This design was run with modified .lib files in place of the original ASAP7 PDK's. Gate delays, capacitances and power were changed (see the excerpt below), so these are not the results of the original ASAP7. The PDK's .lef, .gds and wire RC files are unchanged.

==> src/rtl/serdes_pkg.sv <==
// Shared state types for the serial/parallel converters.
package serdes_pkg;

    typedef enum logic {
        ST_DATA,
        ST_PARITY
    } state_t;

    typedef enum logic [1:0] {
        P2S_IDLE,
        P2S_DATA,
        P2S_PARITY
    } p2s_state_t;

endpackage

==> src/rtl/s2p_out_buf.sv <==
// One-entry valid/ready holding register; a load overrides a same-cycle delivery.
module s2p_out_buf #(
    parameter int DATA_W = 16
) (
    input  logic              clk,
    input  logic              reset,
    input  logic              load,
    input  logic [DATA_W-1:0] load_data,
    input  logic              load_err,
    input  logic              ready,
    output logic              valid,
    output logic [DATA_W-1:0] data,
    output logic              err
);

    always_ff @(posedge clk or posedge reset) begin
        if (reset) begin
            valid <= 1'b0;
            data  <= '0;
            err   <= 1'b0;
        end else if (load) begin
            valid <= 1'b1;
            data  <= load_data;
            err   <= load_err;
        end else if (valid && ready) begin
            valid <= 1'b0;
        end
    end

endmodule

==> src/rtl/serial_to_parallel.sv <==
// LSB-first serial-to-parallel converter with a 1-entry output register.
// Define S2P_PARITY_EN to append an even-parity bit to every word.
module serial_to_parallel
    import serdes_pkg::*;
#(
    parameter int DATA_W = 16
) (
    input  logic              clk,
    input  logic              reset,
    input  logic              s_valid_i,
    input  logic              s_data_i,
    output logic              s_ready_o,
    output logic              p_valid_o,
    output logic [DATA_W-1:0] p_data_o,
    input  logic              p_ready_i,
    output logic              p_err_o
);

    localparam int CNT_W = $clog2(DATA_W + 1);

    logic [CNT_W-1:0]  cnt;
    logic              accept;
    logic              last_bit;
    logic [DATA_W-1:0] word;
    logic              word_err;

`ifdef S2P_PARITY_EN
    state_t            state;
    logic [DATA_W-1:0] shreg;

    assign last_bit = (state == ST_PARITY);
    assign word     = shreg;
    assign word_err = ^{shreg, s_data_i};

    always_ff @(posedge clk or posedge reset) begin
        if (reset) begin
            state <= ST_DATA;
            cnt   <= '0;
            shreg <= '0;
        end else if (accept) begin
            if (state == ST_DATA) begin
                shreg <= {s_data_i, shreg[DATA_W-1:1]};
                if (cnt == CNT_W'(DATA_W - 1)) begin
                    cnt   <= '0;
                    state <= ST_PARITY;
                end else begin
                    cnt <= cnt + CNT_W'(1);
                end
            end else begin
                state <= ST_DATA;
            end
        end
    end
`else
    // The final data bit goes straight to the output register, so only
    // DATA_W-1 bits need to be held here.
    localparam int SH_W = DATA_W - 1;

    logic [SH_W-1:0] shreg;
    logic [SH_W:0]   sh_next;

    assign sh_next  = {s_data_i, shreg};
    assign last_bit = (cnt == CNT_W'(DATA_W - 1));
    assign word     = sh_next;
    assign word_err = 1'b0;

    always_ff @(posedge clk or posedge reset) begin
        if (reset) begin
            cnt   <= '0;
            shreg <= '0;
        end else if (accept) begin
            shreg <= sh_next[SH_W:1];
            cnt   <= last_bit ? '0 : cnt + CNT_W'(1);
        end
    end
`endif

    // Registers only: stall just the word-completing bit while the buffer is full.
    assign s_ready_o = !(last_bit && p_valid_o);
    assign accept    = s_valid_i && s_ready_o;

    s2p_out_buf #(.DATA_W(DATA_W)) u_out_buf (
        .clk       (clk),
        .reset     (reset),
        .load      (accept && last_bit),
        .load_data (word),
        .load_err  (word_err),
        .ready     (p_ready_i),
        .valid     (p_valid_o),
        .data      (p_data_o),
        .err       (p_err_o)
    );

endmodule

==> config.mk <==
export PLATFORM = asap7
export DESIGN_NAME = serial_to_parallel
export DESIGN_NICKNAME = d
export VERILOG_FILES = /design/src/rtl/serdes_pkg.sv /design/src/rtl/s2p_out_buf.sv /design/src/rtl/serial_to_parallel.sv
export SDC_FILE = /design/constraint.sdc
export NUM_CORES = 1
export LEC_CHECK = 0
export ABC_AREA = 1
export BC_NLDM_LIB_FILES = /design/modified/asap7sc7p5t_AO_RVT_FF_nldm_211120.lib /design/modified/asap7sc7p5t_INVBUF_RVT_FF_nldm_220122.lib /design/modified/asap7sc7p5t_OA_RVT_FF_nldm_211120.lib /design/modified/asap7sc7p5t_SIMPLE_RVT_FF_nldm_211120.lib /design/modified/asap7sc7p5t_SEQ_RVT_FF_nldm_220123.lib
export BUFFER_PORTS_ARGS = -buffer_cell BUFx2_ASAP7_75t_R
export CORE_MARGIN = 1.5
export CORE_UTILIZATION = 40
export CORNER = BC
export CTS_CLUSTER_DIAMETER = 40
export DETAILED_ROUTE_END_ITERATION = 7
export PLACE_DENSITY = 0.72
export SLEW_MARGIN = 20
export SYNTH_ARGS = -nofsm -noshare
export SYNTH_HDL_FRONTEND = slang
export SYNTH_SLANG_ARGS = --single-unit
export TNS_END_PERCENT = 5
==> constraint.sdc <==
# times in ps, capacitances in fF
create_clock -name clk -period 348 [get_ports clk]
set_input_delay 69.6 -clock clk [delete_from_list [all_inputs] [get_ports clk]]
set_output_delay 69.6 -clock clk [all_outputs]
set_load 1 [all_outputs]
==> asap7_excerpts/config.mk <==
# From asap7/config.mk (excerpt)
# A value set with ?= is a default, which the design's own settings replace.
export DONT_USE_CELLS          = *x1p*_ASAP7* *xp*_ASAP7*
export DONT_USE_CELLS          += SDF* ICG*
export IO_PLACER_H             ?= M4
export IO_PLACER_V             ?= M5
export MIN_ROUTING_LAYER       ?= M2
export MIN_CLK_ROUTING_LAYER   ?= M4
export MAX_ROUTING_LAYER       ?= M7
==> asap7_excerpts/tech.lef <==
# From asap7/lef/asap7_tech_1x_201209.lef (excerpt)
LAYER M2
  TYPE ROUTING ;
  DIRECTION HORIZONTAL ;
  WIDTH 0.018 ;
  PITCH 0.045 0.036 ;
END M2
LAYER M3
  TYPE ROUTING ;
  DIRECTION VERTICAL ;
  PITCH 0.036 ;
  WIDTH 0.018 ;
END M3
LAYER M4
  TYPE ROUTING ;
  DIRECTION HORIZONTAL ;
  PITCH 0.048 ;
  WIDTH 0.024 ;
END M4
LAYER M5
  TYPE ROUTING ;
  DIRECTION VERTICAL ;
  PITCH 0.048 ;
  WIDTH 0.024 ;
END M5
LAYER M6
  TYPE ROUTING ;
  DIRECTION HORIZONTAL ;
  PITCH 0.064 ;
  WIDTH 0.032 ;
END M6
LAYER M7
  TYPE ROUTING ;
  DIRECTION VERTICAL ;
  PITCH 0.064 ;
  WIDTH 0.032 ;
  TYPE ROUTING ;
  DIRECTION VERTICAL ;
END M7
# From asap7/lef/asap7sc7p5t_28_R_1x_220121a.lef (excerpt)
SITE asap7sc7p5t
  CLASS CORE ;
  SIZE 0.054 BY 0.270 ;
END asap7sc7p5t
==> asap7_excerpts/setRC.tcl <==
# From asap7/setRC.tcl (excerpt)
# Resistance in kohm and capacitance in fF, per um of wire. Final timing uses extracted values instead.
set_layer_rc -layer M2 -resistance 4.62311E-02 -capacitance 1.84542E-01
set_layer_rc -layer M3 -resistance 3.63251E-02 -capacitance 1.53955E-01
set_layer_rc -layer M4 -resistance 2.03083E-02 -capacitance 1.89434E-01
set_layer_rc -layer M5 -resistance 1.93005E-02 -capacitance 1.71593E-01
set_layer_rc -layer M6 -resistance 1.18619E-02 -capacitance 1.76146E-01
set_layer_rc -layer M7 -resistance 1.25311E-02 -capacitance 1.47030E-01
set_wire_rc -signal -resistance 3.23151E-02 -capacitance 1.73323E-01
set_wire_rc -clock -resistance 5.13971E-02 -capacitance 1.44549E-01
==> asap7_excerpts/modified/cells.lib <==
/* modified .lib (not the original values) */
/* Excerpt of the modified library that the flow read. It holds, for a selection of cell families,
   the type with the most total area after synthesis. Some cells of the worst setup path after
   layout are included. Some of that path's arcs have their delay table, with only the index points
   near the path's slews and loads. Further tables are examples, with their first few index points
   only. Units and nominal conditions, the same in each file, are given once. Other cells,
   attributes and tables are omitted. */
/* /design/modified/asap7sc7p5t_AO_RVT_FF_nldm_211120.lib (modified) */
library (asap7sc7p5t_AO_RVT_FF_nldm_211120) {
  delay_model : table_lookup;
  capacitive_load_unit (1,ff);
  leakage_power_unit : "1pW";
  time_unit : "1ps";
  voltage_unit : "1V";
  input_threshold_pct_fall : 50;
  input_threshold_pct_rise : 50;
  nom_voltage : 0.77;
  output_threshold_pct_fall : 50;
  output_threshold_pct_rise : 50;
  slew_lower_threshold_pct_fall : 10;
  slew_lower_threshold_pct_rise : 10;
  slew_upper_threshold_pct_fall : 90;
  slew_upper_threshold_pct_rise : 90;
  lu_table_template (delay_template_7x7_x1) {
    variable_1 : input_net_transition;
    variable_2 : total_output_net_capacitance;
  }
  cell (AO31x2_ASAP7_75t_R) {
    area : 0.23328;
    leakage_power () {
      value : 167.245;
    }
    pin (Y) {
      direction : output;
      function : "(A1 * A2 * A3) + (B)";
      max_capacitance : 92.16;
      timing () {
        related_pin : "A1";
        timing_sense : positive_unate;
        timing_type : combinational;
        cell_rise (delay_template_7x7_x1) {
          index_1 ("5, 10, 20");
          index_2 ("1.44, 2.88");
          values ( \
            "15.3645, 17.9173", \
            "16.7614, 19.3147", \
            "19.2428, 21.7983" \
          );
        }
      }
    }
    pin (A1) {
      direction : input;
      capacitance : 1.4963;
      rise_capacitance : 1.47649;
      fall_capacitance : 1.4963;
    }
    pin (A2) {
      direction : input;
      capacitance : 1.40078;
      rise_capacitance : 1.40078;
      fall_capacitance : 1.3988;
    }
    pin (A3) {
      direction : input;
      capacitance : 1.3886;
      rise_capacitance : 1.3886;
      fall_capacitance : 1.3867;
    }
    pin (B) {
      direction : input;
      capacitance : 1.20512;
      rise_capacitance : 1.20512;
      fall_capacitance : 1.2043;
    }
  }
}
/* /design/modified/asap7sc7p5t_INVBUF_RVT_FF_nldm_220122.lib (modified) */
library (asap7sc7p5t_INVBUF_RVT_FF_nldm_211120) {
  lu_table_template (delay_template_7x7_x1) {
    variable_1 : input_net_transition;
    variable_2 : total_output_net_capacitance;
  }
  power_lut_template (power_template_7x7_x1) {
    variable_1 : input_transition_time;
    variable_2 : total_output_net_capacitance;
  }
  cell (BUFx2_ASAP7_75t_R) {
    area : 0.0729;
    leakage_power () {
      value : 100.025;
    }
    pin (Y) {
      direction : output;
      function : "A";
      max_capacitance : 92.16;
      timing () {
        related_pin : "A";
        timing_sense : positive_unate;
        timing_type : combinational;
        cell_rise (delay_template_7x7_x1) {
          index_1 ("20, 40, 80");
          index_2 ("1.44, 2.88, 5.76");
          values ( \
            "13.8572, 15.7142, 19.0297", \
            "16.8623, 18.779, 22.1055", \
            "20.7392, 22.7622, 26.1664" \
          );
        }
      }
    }
    pin (A) {
      direction : input;
      capacitance : 0.588583;
      rise_capacitance : 0.588583;
      fall_capacitance : 0.58824;
    }
  }
  cell (INVx8_ASAP7_75t_R) {
    area : 0.1458;
    leakage_power () {
      value : 336.6;
    }
    pin (Y) {
      direction : output;
      function : "!A";
      max_capacitance : 368.64;
      timing () {
        related_pin : "A";
        timing_sense : negative_unate;
        timing_type : combinational;
        cell_rise (delay_template_7x7_x1) {
          index_1 ("5, 10, 20");
          index_2 ("5.76, 11.52");
          values ( \
            "5.33328, 7.38095", \
            "6.75292, 9.06548", \
            "8.75781, 11.7875" \
          );
        }
      }
      internal_power () {
        related_pin : "A";
        rise_power (power_template_7x7_x1) {
          index_1 ("5, 10, 20");
          index_2 ("5.76, 11.52, 23.04");
          values ( \
            "0.682722, 0.698204, 0.711333", \
            "0.65997, 0.673305, 0.666706", \
            "0.674743, 0.670953, 0.688304" \
          );
        }
      }
    }
    pin (A) {
      direction : input;
      capacitance : 5.12139;
      rise_capacitance : 5.12139;
      fall_capacitance : 5.11801;
    }
  }
}
/* /design/modified/asap7sc7p5t_OA_RVT_FF_nldm_211120.lib (modified) */
library (asap7sc7p5t_OA_RVT_FF_nldm_211120) {
  lu_table_template (delay_template_7x7_x1) {
    variable_1 : input_net_transition;
    variable_2 : total_output_net_capacitance;
  }
  cell (OAI21x1_ASAP7_75t_R) {
    area : 0.11664;
    leakage_power () {
      value : 87.9116;
    }
    pin (Y) {
      direction : output;
      function : "(!A1 * !A2) + (!B)";
      max_capacitance : 46.08;
      timing () {
        related_pin : "A1";
        timing_sense : negative_unate;
        timing_type : combinational;
        cell_rise (delay_template_7x7_x1) {
          index_1 ("5, 10, 20");
          index_2 ("0.72, 1.44, 2.88");
          values ( \
            "7.92906, 9.92164, 13.7769", \
            "9.4947, 11.456, 15.323", \
            "12.1076, 14.5335, 18.6758" \
          );
        }
      }
    }
    pin (A1) {
      direction : input;
      capacitance : 1.20203;
      rise_capacitance : 1.20203;
      fall_capacitance : 1.18817;
    }
    pin (A2) {
      direction : input;
      capacitance : 1.04655;
      rise_capacitance : 1.04528;
      fall_capacitance : 1.04655;
    }
    pin (B) {
      direction : input;
      capacitance : 1.33752;
      rise_capacitance : 1.33692;
      fall_capacitance : 1.33752;
    }
  }
}
/* /design/modified/asap7sc7p5t_SIMPLE_RVT_FF_nldm_211120.lib (modified) */
library (asap7sc7p5t_SIMPLE_RVT_FF_nldm_250407) {
  lu_table_template (delay_template_7x7) {
    variable_1 : input_net_transition;
    variable_2 : total_output_net_capacitance;
  }
  power_lut_template (power_template_7x7) {
    variable_1 : input_transition_time;
    variable_2 : total_output_net_capacitance;
  }
  cell (AND2x2_ASAP7_75t_R) {
    area : 0.08748;
    cell_leakage_power : 139.826;
    leakage_power () {
      value : 139.826;
    }
    pin (Y) {
      direction : output;
      function : "(A * B)";
      max_capacitance : 92.16;
      timing () {
        related_pin : "A";
        timing_sense : positive_unate;
        timing_type : combinational;
        cell_rise (delay_template_7x7) {
          index_1 ("5, 10, 20");
          index_2 ("1.44, 2.88");
          values ( \
            "10.2619, 12.019", \
            "10.9468, 12.7023", \
            "12.1692, 13.934" \
          );
        }
      }
    }
    pin (A) {
      direction : input;
      capacitance : 0.548561;
      rise_capacitance : 0.548561;
      fall_capacitance : 0.537609;
    }
    pin (B) {
      direction : input;
      capacitance : 0.559701;
      rise_capacitance : 0.558855;
      fall_capacitance : 0.559701;
    }
  }
  cell (NAND2x2_ASAP7_75t_R) {
    area : 0.1458;
    cell_leakage_power : 176.717;
    leakage_power () {
      value : 176.717;
    }
    pin (Y) {
      direction : output;
      function : "(!A) + (!B)";
      max_capacitance : 92.16;
      internal_power () {
        related_pin : "B";
        rise_power (power_template_7x7) {
          index_1 ("5, 10");
          index_2 ("1.44, 2.88, 5.76");
          values ( \
            "0.428029, 0.467121, 0.501832", \
            "0.390773, 0.424885, 0.465596" \
          );
        }
      }
    }
    pin (A) {
      direction : input;
      capacitance : 1.78423;
      rise_capacitance : 1.78423;
      fall_capacitance : 1.73076;
    }
    pin (B) {
      direction : input;
      capacitance : 1.8885;
      rise_capacitance : 1.88526;
      fall_capacitance : 1.8885;
    }
  }
  cell (NAND3x2_ASAP7_75t_R) {
    area : 0.2916;
    pin (Y) {
      direction : output;
      function : "(!A) + (!B) + (!C)";
      max_capacitance : 92.16;
      timing () {
        related_pin : "B";
        timing_sense : negative_unate;
        timing_type : combinational;
        cell_rise (delay_template_7x7) {
          index_1 ("10, 20, 40, 80");
          index_2 ("11.52, 23.04");
          values ( \
            "23.0633, 37.3621", \
            "26.1711, 40.5265", \
            "32.5376, 46.896", \
            "43.3885, 59.737" \
          );
        }
      }
    }
    pin (A) {
      direction : input;
      capacitance : 2.45743;
      rise_capacitance : 2.44882;
      fall_capacitance : 2.45743;
    }
    pin (B) {
      direction : input;
      capacitance : 2.3978;
      rise_capacitance : 2.3978;
      fall_capacitance : 2.32149;
    }
    pin (C) {
      direction : input;
      capacitance : 2.22471;
      rise_capacitance : 2.22471;
      fall_capacitance : 2.14203;
    }
  }
  cell (NOR2x1_ASAP7_75t_R) {
    area : 0.08748;
    cell_leakage_power : 66.9744;
    leakage_power () {
      value : 66.9744;
    }
    pin (Y) {
      direction : output;
      function : "(!A * !B)";
      max_capacitance : 46.08;
    }
    pin (A) {
      direction : input;
      capacitance : 1.00228;
      rise_capacitance : 0.96853;
      fall_capacitance : 1.00228;
    }
    pin (B) {
      direction : input;
      capacitance : 1.01585;
      rise_capacitance : 1.01585;
      fall_capacitance : 1.01405;
    }
  }
  cell (NOR2x2_ASAP7_75t_R) {
    area : 0.1458;
    pin (Y) {
      direction : output;
      function : "(!A * !B)";
      max_capacitance : 92.16;
      timing () {
        related_pin : "A";
        timing_sense : negative_unate;
        timing_type : combinational;
        cell_fall (delay_template_7x7) {
          index_1 ("20, 40");
          index_2 ("5.76, 11.52");
          values ( \
            "19.2522, 27.0699", \
            "24.883, 34.1893" \
          );
        }
      }
    }
    pin (A) {
      direction : input;
      capacitance : 1.93965;
      rise_capacitance : 1.87568;
      fall_capacitance : 1.93965;
    }
    pin (B) {
      direction : input;
      capacitance : 2.04845;
      rise_capacitance : 2.04845;
      fall_capacitance : 2.04457;
    }
  }
  cell (TIEHIx1_ASAP7_75t_R) {
    area : 0.04374;
    cell_leakage_power : 1.03782;
    leakage_power () {
      value : 1.03782;
    }
    pin (H) {
      direction : output;
      function : "1";
    }
  }
  cell (XOR2x2_ASAP7_75t_R) {
    area : 0.16038;
    cell_leakage_power : 257.084;
    leakage_power () {
      value : 257.084;
    }
    pin (Y) {
      direction : output;
      function : "(A * !B) + (!A * B)";
      max_capacitance : 92.16;
      timing () {
        related_pin : "A";
        timing_sense : non_unate;
        timing_type : combinational;
        cell_rise (delay_template_7x7) {
          index_1 ("5, 10, 20");
          index_2 ("1.44, 2.88, 5.76");
          values ( \
            "27.9304, 31.0563, 36.3775", \
            "29.7045, 32.8354, 38.1556", \
            "32.7901, 35.9236, 41.2471" \
          );
        }
      }
    }
    pin (A) {
      direction : input;
      capacitance : 0.846452;
      rise_capacitance : 0.780911;
      fall_capacitance : 0.846452;
    }
    pin (B) {
      direction : input;
      capacitance : 0.919479;
      rise_capacitance : 0.919479;
      fall_capacitance : 0.91392;
    }
  }
}
/* /design/modified/asap7sc7p5t_SEQ_RVT_FF_nldm_220123.lib (modified) */
library (asap7sc7p5t_SEQ_RVT_FF_nldm_220123) {
  lu_table_template (delay_template_7x7) {
    variable_1 : input_net_transition;
    variable_2 : total_output_net_capacitance;
  }
  power_lut_template (passive_power_template_7x1) {
    variable_1 : input_transition_time;
  }
  cell (DFFASRHQNx1_ASAP7_75t_R) {
    area : 0.37908;
    leakage_power () {
      value : 192.578;
    }
    pin (QN) {
      direction : output;
      function : "IQN";
      max_capacitance : 46.08;
      timing () {
        related_pin : "CLK";
        timing_sense : non_unate;
        timing_type : rising_edge;
        cell_rise (delay_template_7x7) {
          index_1 ("10, 20");
          index_2 ("2.88, 5.76");
          values ( \
            "44.0067, 52.9086", \
            "46.4978, 55.4025" \
          );
        }
      }
    }
    pin (CLK) {
      direction : input;
      capacitance : 0.417616;
      rise_capacitance : 0.417616;
      fall_capacitance : 0.417455;
      internal_power () {
        when : "(!D * !RESETN * !SETN * !QN)";
        rise_power (passive_power_template_7x1) {
          index_1 ("5, 10, 20");
          values ( \
            "0.324465, 0.31977, 0.315223" \
          );
        }
      }
    }
    pin (D) {
      direction : input;
      capacitance : 0.517446;
      rise_capacitance : 0.517446;
      fall_capacitance : 0.515024;
    }
    pin (RESETN) {
      direction : input;
      capacitance : 0.666414;
      rise_capacitance : 0.666414;
      fall_capacitance : 0.664251;
    }
    pin (SETN) {
      direction : input;
      capacitance : 0.966502;
      rise_capacitance : 0.964551;
      fall_capacitance : 0.966502;
    }
    ff (IQN,IQNN) {
      clear : "!SETN";
      clocked_on : "CLK";
      next_state : "!D";
      preset : "!RESETN";
    }
  }
}
Results with the modified .lib:
Use of the excerpt's cells after synthesis.
Cells by type: DFFASRHQNx1 (number 37, area of all instances 14.026 µm²); NAND2x2 (number 20, area of all instances 2.916 µm²); INVx8 (number 9, area of all instances 1.312 µm²); AND2x2 (number 14, area of all instances 1.225 µm²); NOR2x1 (number 10, area of all instances 0.875 µm²); NOR2x2 (number 6, area of all instances 0.875 µm²); XOR2x2 (number 2, area of all instances 0.321 µm²); BUFx2 (number 4, area of all instances 0.292 µm²); NAND3x2 (number 1, area of all instances 0.292 µm²); AO31x2 (number 1, area of all instances 0.233 µm²); OAI21x1 (number 2, area of all instances 0.233 µm²); TIEHIx1 (number 1, area of all instances 0.044 µm²); other types (10) (number 96, area of all instances 8.763 µm²); all cells (number 203, area of all instances 31.405 µm²).

Worst setup path after layout, arc by arc. Extracted parasitics: loads include the wires, and delays are computed at the effective capacitance, not at the whole load.

Path kind: reg2out. Launch clock arrival: 29.7 ps.

Arcs: DFFASRHQNx1 (timing arc CLK -> QN, edges rise -> rise, wire delay to the input 0.0 ps, input slew 17.5 ps, output load 4.19 fF, arc delay 49.8 ps, arrival at the output 79.5 ps); NOR2x2 (timing arc A -> Y, edges rise -> fall, wire delay to the input 0.3 ps, input slew 33.2 ps, output load 6.33 fF, arc delay 23.6 ps, arrival at the output 103.4 ps); NAND3x2 (timing arc B -> Y, edges fall -> rise, wire delay to the input 0.4 ps, input slew 29.0 ps, output load 14.66 fF, arc delay 31.6 ps, arrival at the output 135.5 ps); BUFx2 (timing arc A -> Y, edges rise -> rise, wire delay to the input 2.8 ps, input slew 54.4 ps, output load 1.28 fF, arc delay 18.0 ps, arrival at the output 156.3 ps).

Arrival time: 156.4 ps. Data required time: 278.4 ps. Setup slack: 122.0 ps.

Results with the modified .lib:
==> metrics.csv <==
stage,metric,value,unit
finish,insertedDiodeCount,0,
power_and_ir_drop,pwr_density_cell,14800,nW/um^2
routing,vias,1646,
timing,clock_skew,2.13,ps
timing,setup_tns,0,ps
placed_design,place_inst,317,
global_route,grt_util_m2,9.14,%
die,initial_core_util,41.3,%
setup_path,required,278,ps
clock_tree,clkLatencyLatePin,30,ps
finish,final_cell_area,36.2,sq um
routing,wl_m3,208,um
finish,final_cell_mix,"37 x DFFASRHQNx1, 37 x TIEHIx1, 29 x NAND2x1",
routing,routed_wl,434,um
clock_tree,cts_buffers,5,
timing,max_freq,4.42,GHz
routing,drt-wirelength-per-cell,1.34,um
global_route,grt-busiest-layer,M2,
clock_tree,cts_max_level,2,
global_route,use_m4,1.22,%
power_and_ir_drop,ir_worst_vdd,3.14,mV
power_and_ir_drop,pwr-share-comb,39.9,%
timing,slew_viol_final,0,
routing,route.detailed.drc,0,
placed_design,placed_area,35.5,sq um
hold_path,hp-class,flip-flop to flip-flop,
clock_tree,cts_buffer_depth,2,
global_route,use_m3,8.18,%
power_and_ir_drop,power_frac_clock,13.0,%
setup_path,cp-start-kind,flip-flop,
routing,wl_m2,177,um
global_route,grt_pass1_vias,1584,
timing,min_period,226,ps
die,core,76.0,sq um
finish,areaGrowthSynthToFinish,15.3,%
clock_tree,cts_tree,built,
logic_synthesis,synth.distinct_cells,22,
routing,dr.first_iter.drc_count,19,
logic_synthesis,syn_inst,203,
logic_synthesis,synth_warnings,1,
global_route,grt_pass1_wl,738,um
finish,drive_gt1_share,33.0,%
timing,slew_headroom,39.5,%
die,ios,24,
clock_tree,clk_pin_slew,18,ps
power_and_ir_drop,internal-power,305,uW
timing,fin_crit_sh,65.0,%
timing,rsz0062_at_grt,false,
routing,drt.antenna.violating_nets,0,
routing,dr.pass1.iters,2,
placed_design,dp_hpwl,309,um
die,num_rows,32,
clock_tree,cts_sinks,37,
job,maxCapViolations,0,
logic_synthesis,seq_area_frac_synth,44.7,%
power_and_ir_drop,swShare,43.1,%
timing,hold_viol_final,0,
power_and_ir_drop,p_sw,231,uW
setup_path,critPathCaptureType,output pin,
clock_tree,cts_resized,0,
routing,via_per_inst,5.06,
die,floorplan.die_area,141,sq um
placed_design,routabilityCongestion,0.514,
finish,final_cells,325,
clock_tree,cts_setup_buffers,0,
outcome,status,"finished, final reports clean",
global_route,grt_max_degree,38,
clock_tree,holdBufCountCts,0,
setup_path,cp_max_fo,17,
clock_tree,root_buffer,BUFx2,
die,die-height,11.9,um
power_and_ir_drop,seqPwrFrac,47.1,%
die,die_w,11.9,um
power_and_ir_drop,leakagePower,23.3,nW
finish,fin_nets,265,
finish,fill_cells,398,
routing,wl_m4,27,um
setup_path,worstPathArrival,156,ps
logic_synthesis,syn_area_per_cell,0.155,sq um
logic_synthesis,syn_area,31.4,sq um
timing,setup_viol,0,
timing,worst_pin_slew,194,ps
global_route,grt_overflow,0,
logic_synthesis,synth-seq-cells,37,
setup_path,crit_type,flip-flop to output pin,
global_route,track_usage,4.14,%
placed_design,io_buffers,22,
## per-stage QoR
stage          hold slack [ps]  util [%]  setup slack, ps  power (mW)
6_report                  40.2      47.6              122       0.535
5_1_grt                   40.1      47.6              115       0.559
3_3_place_gp              38.8      46.7              158       0.471
2_1_floorplan             36.2         -              170       0.437
4_1_cts                   40.2      47.6              121       0.542
3_5_place_dp              40.1      46.7              156       0.473
## cell usage after synthesis, drive strengths merged
cell type / n / area, sq um
INV: 37 / 2.55
AO31: 1 / 0.233
XOR2: 2 / 0.321
DFFASRHQN: 37 / 14.0
NAND2: 49 / 5.45
BUF: 10 / 1.11
TIELO: 1 / 0.0437
AND3: 13 / 1.14
NOR2: 16 / 1.75
TIEHI: 1 / 0.0437
NAND3: 19 / 3.18
OAI21: 2 / 0.233
AND4: 1 / 0.102
AND2: 14 / 1.22
## critical path, cell delays in order (launching register included)
cell and delay, ps:
DFFASRHQNx1 50, NOR2x2 24, NAND3x2 32, BUFx2 18
## layer usage
metal,vias to the layer above,part of all wire (%)
M6,0,0
M3,67,48
M2,888,41
M1,672,-
M4,19,6.2
M5,0,4.8
M7,-,0
## sequential cells by signal (all words and copies together), names as in the netlist
name,count
cnt,5
u_out_buf.data,16
u_out_buf.valid,1
shreg,15
## power groups by stage
stage / clock (mW) / sequential, mW / combinational, mW
2_1_floorplan: 0 / 0.254 / 0.183
3_3_place_gp: 0 / 0.255 / 0.215
3_5_place_dp: 0 / 0.257 / 0.217
4_1_cts: 0.0716 / 0.253 / 0.218
5_1_grt: 0.0754 / 0.255 / 0.229
6_report: 0.0697 / 0.252 / 0.213
## area by class of cell
class | instances | area (sq um) | share of cell area, %
Clock buffer | 7 | 0.612 | 1.69
Inverter | 37 | 2.55 | 7.05
Clock inverter | 1 | 0.0729 | 0.201
Timing Repair Buffer | 24 | 1.78 | 4.91
Sequential cell | 37 | 14.0 | 38.7
Multi-Input combinational cell | 117 | 13.6 | 37.7
Tie cell | 38 | 1.66 | 4.59
Tap cell | 64 | 1.87 | 5.16
## logic make-up after synthesis
family,after synthesis,synth area share (%)
and+or+nand+nor,112,40.9
xor gates and xnor gates,2,1.02
buffers and inverters,47,11.7
other,2,0.279
AOI/OAI and AO/OA,3,1.49
DFF,37,44.7
## final timing paths
kind / end / depth (start not counted) / start / slack (ps)
hold / removal: u_out_buf.valid / 1 / u_out_buf.valid / 40
setup / recovery: s_ready_o / 3 / cnt[0] / 122
max in group asynchronous: shreg[1] / 2 / reset / 233
setup reg to reg: shreg[3] / 5 / cnt[0] / 173
hold reg to reg: u_out_buf.valid / 1 / u_out_buf.valid / 40
min in group asynchronous: u_out_buf.data[9] / 2 / reset / 88
Power figures use the tool's default switching activity.
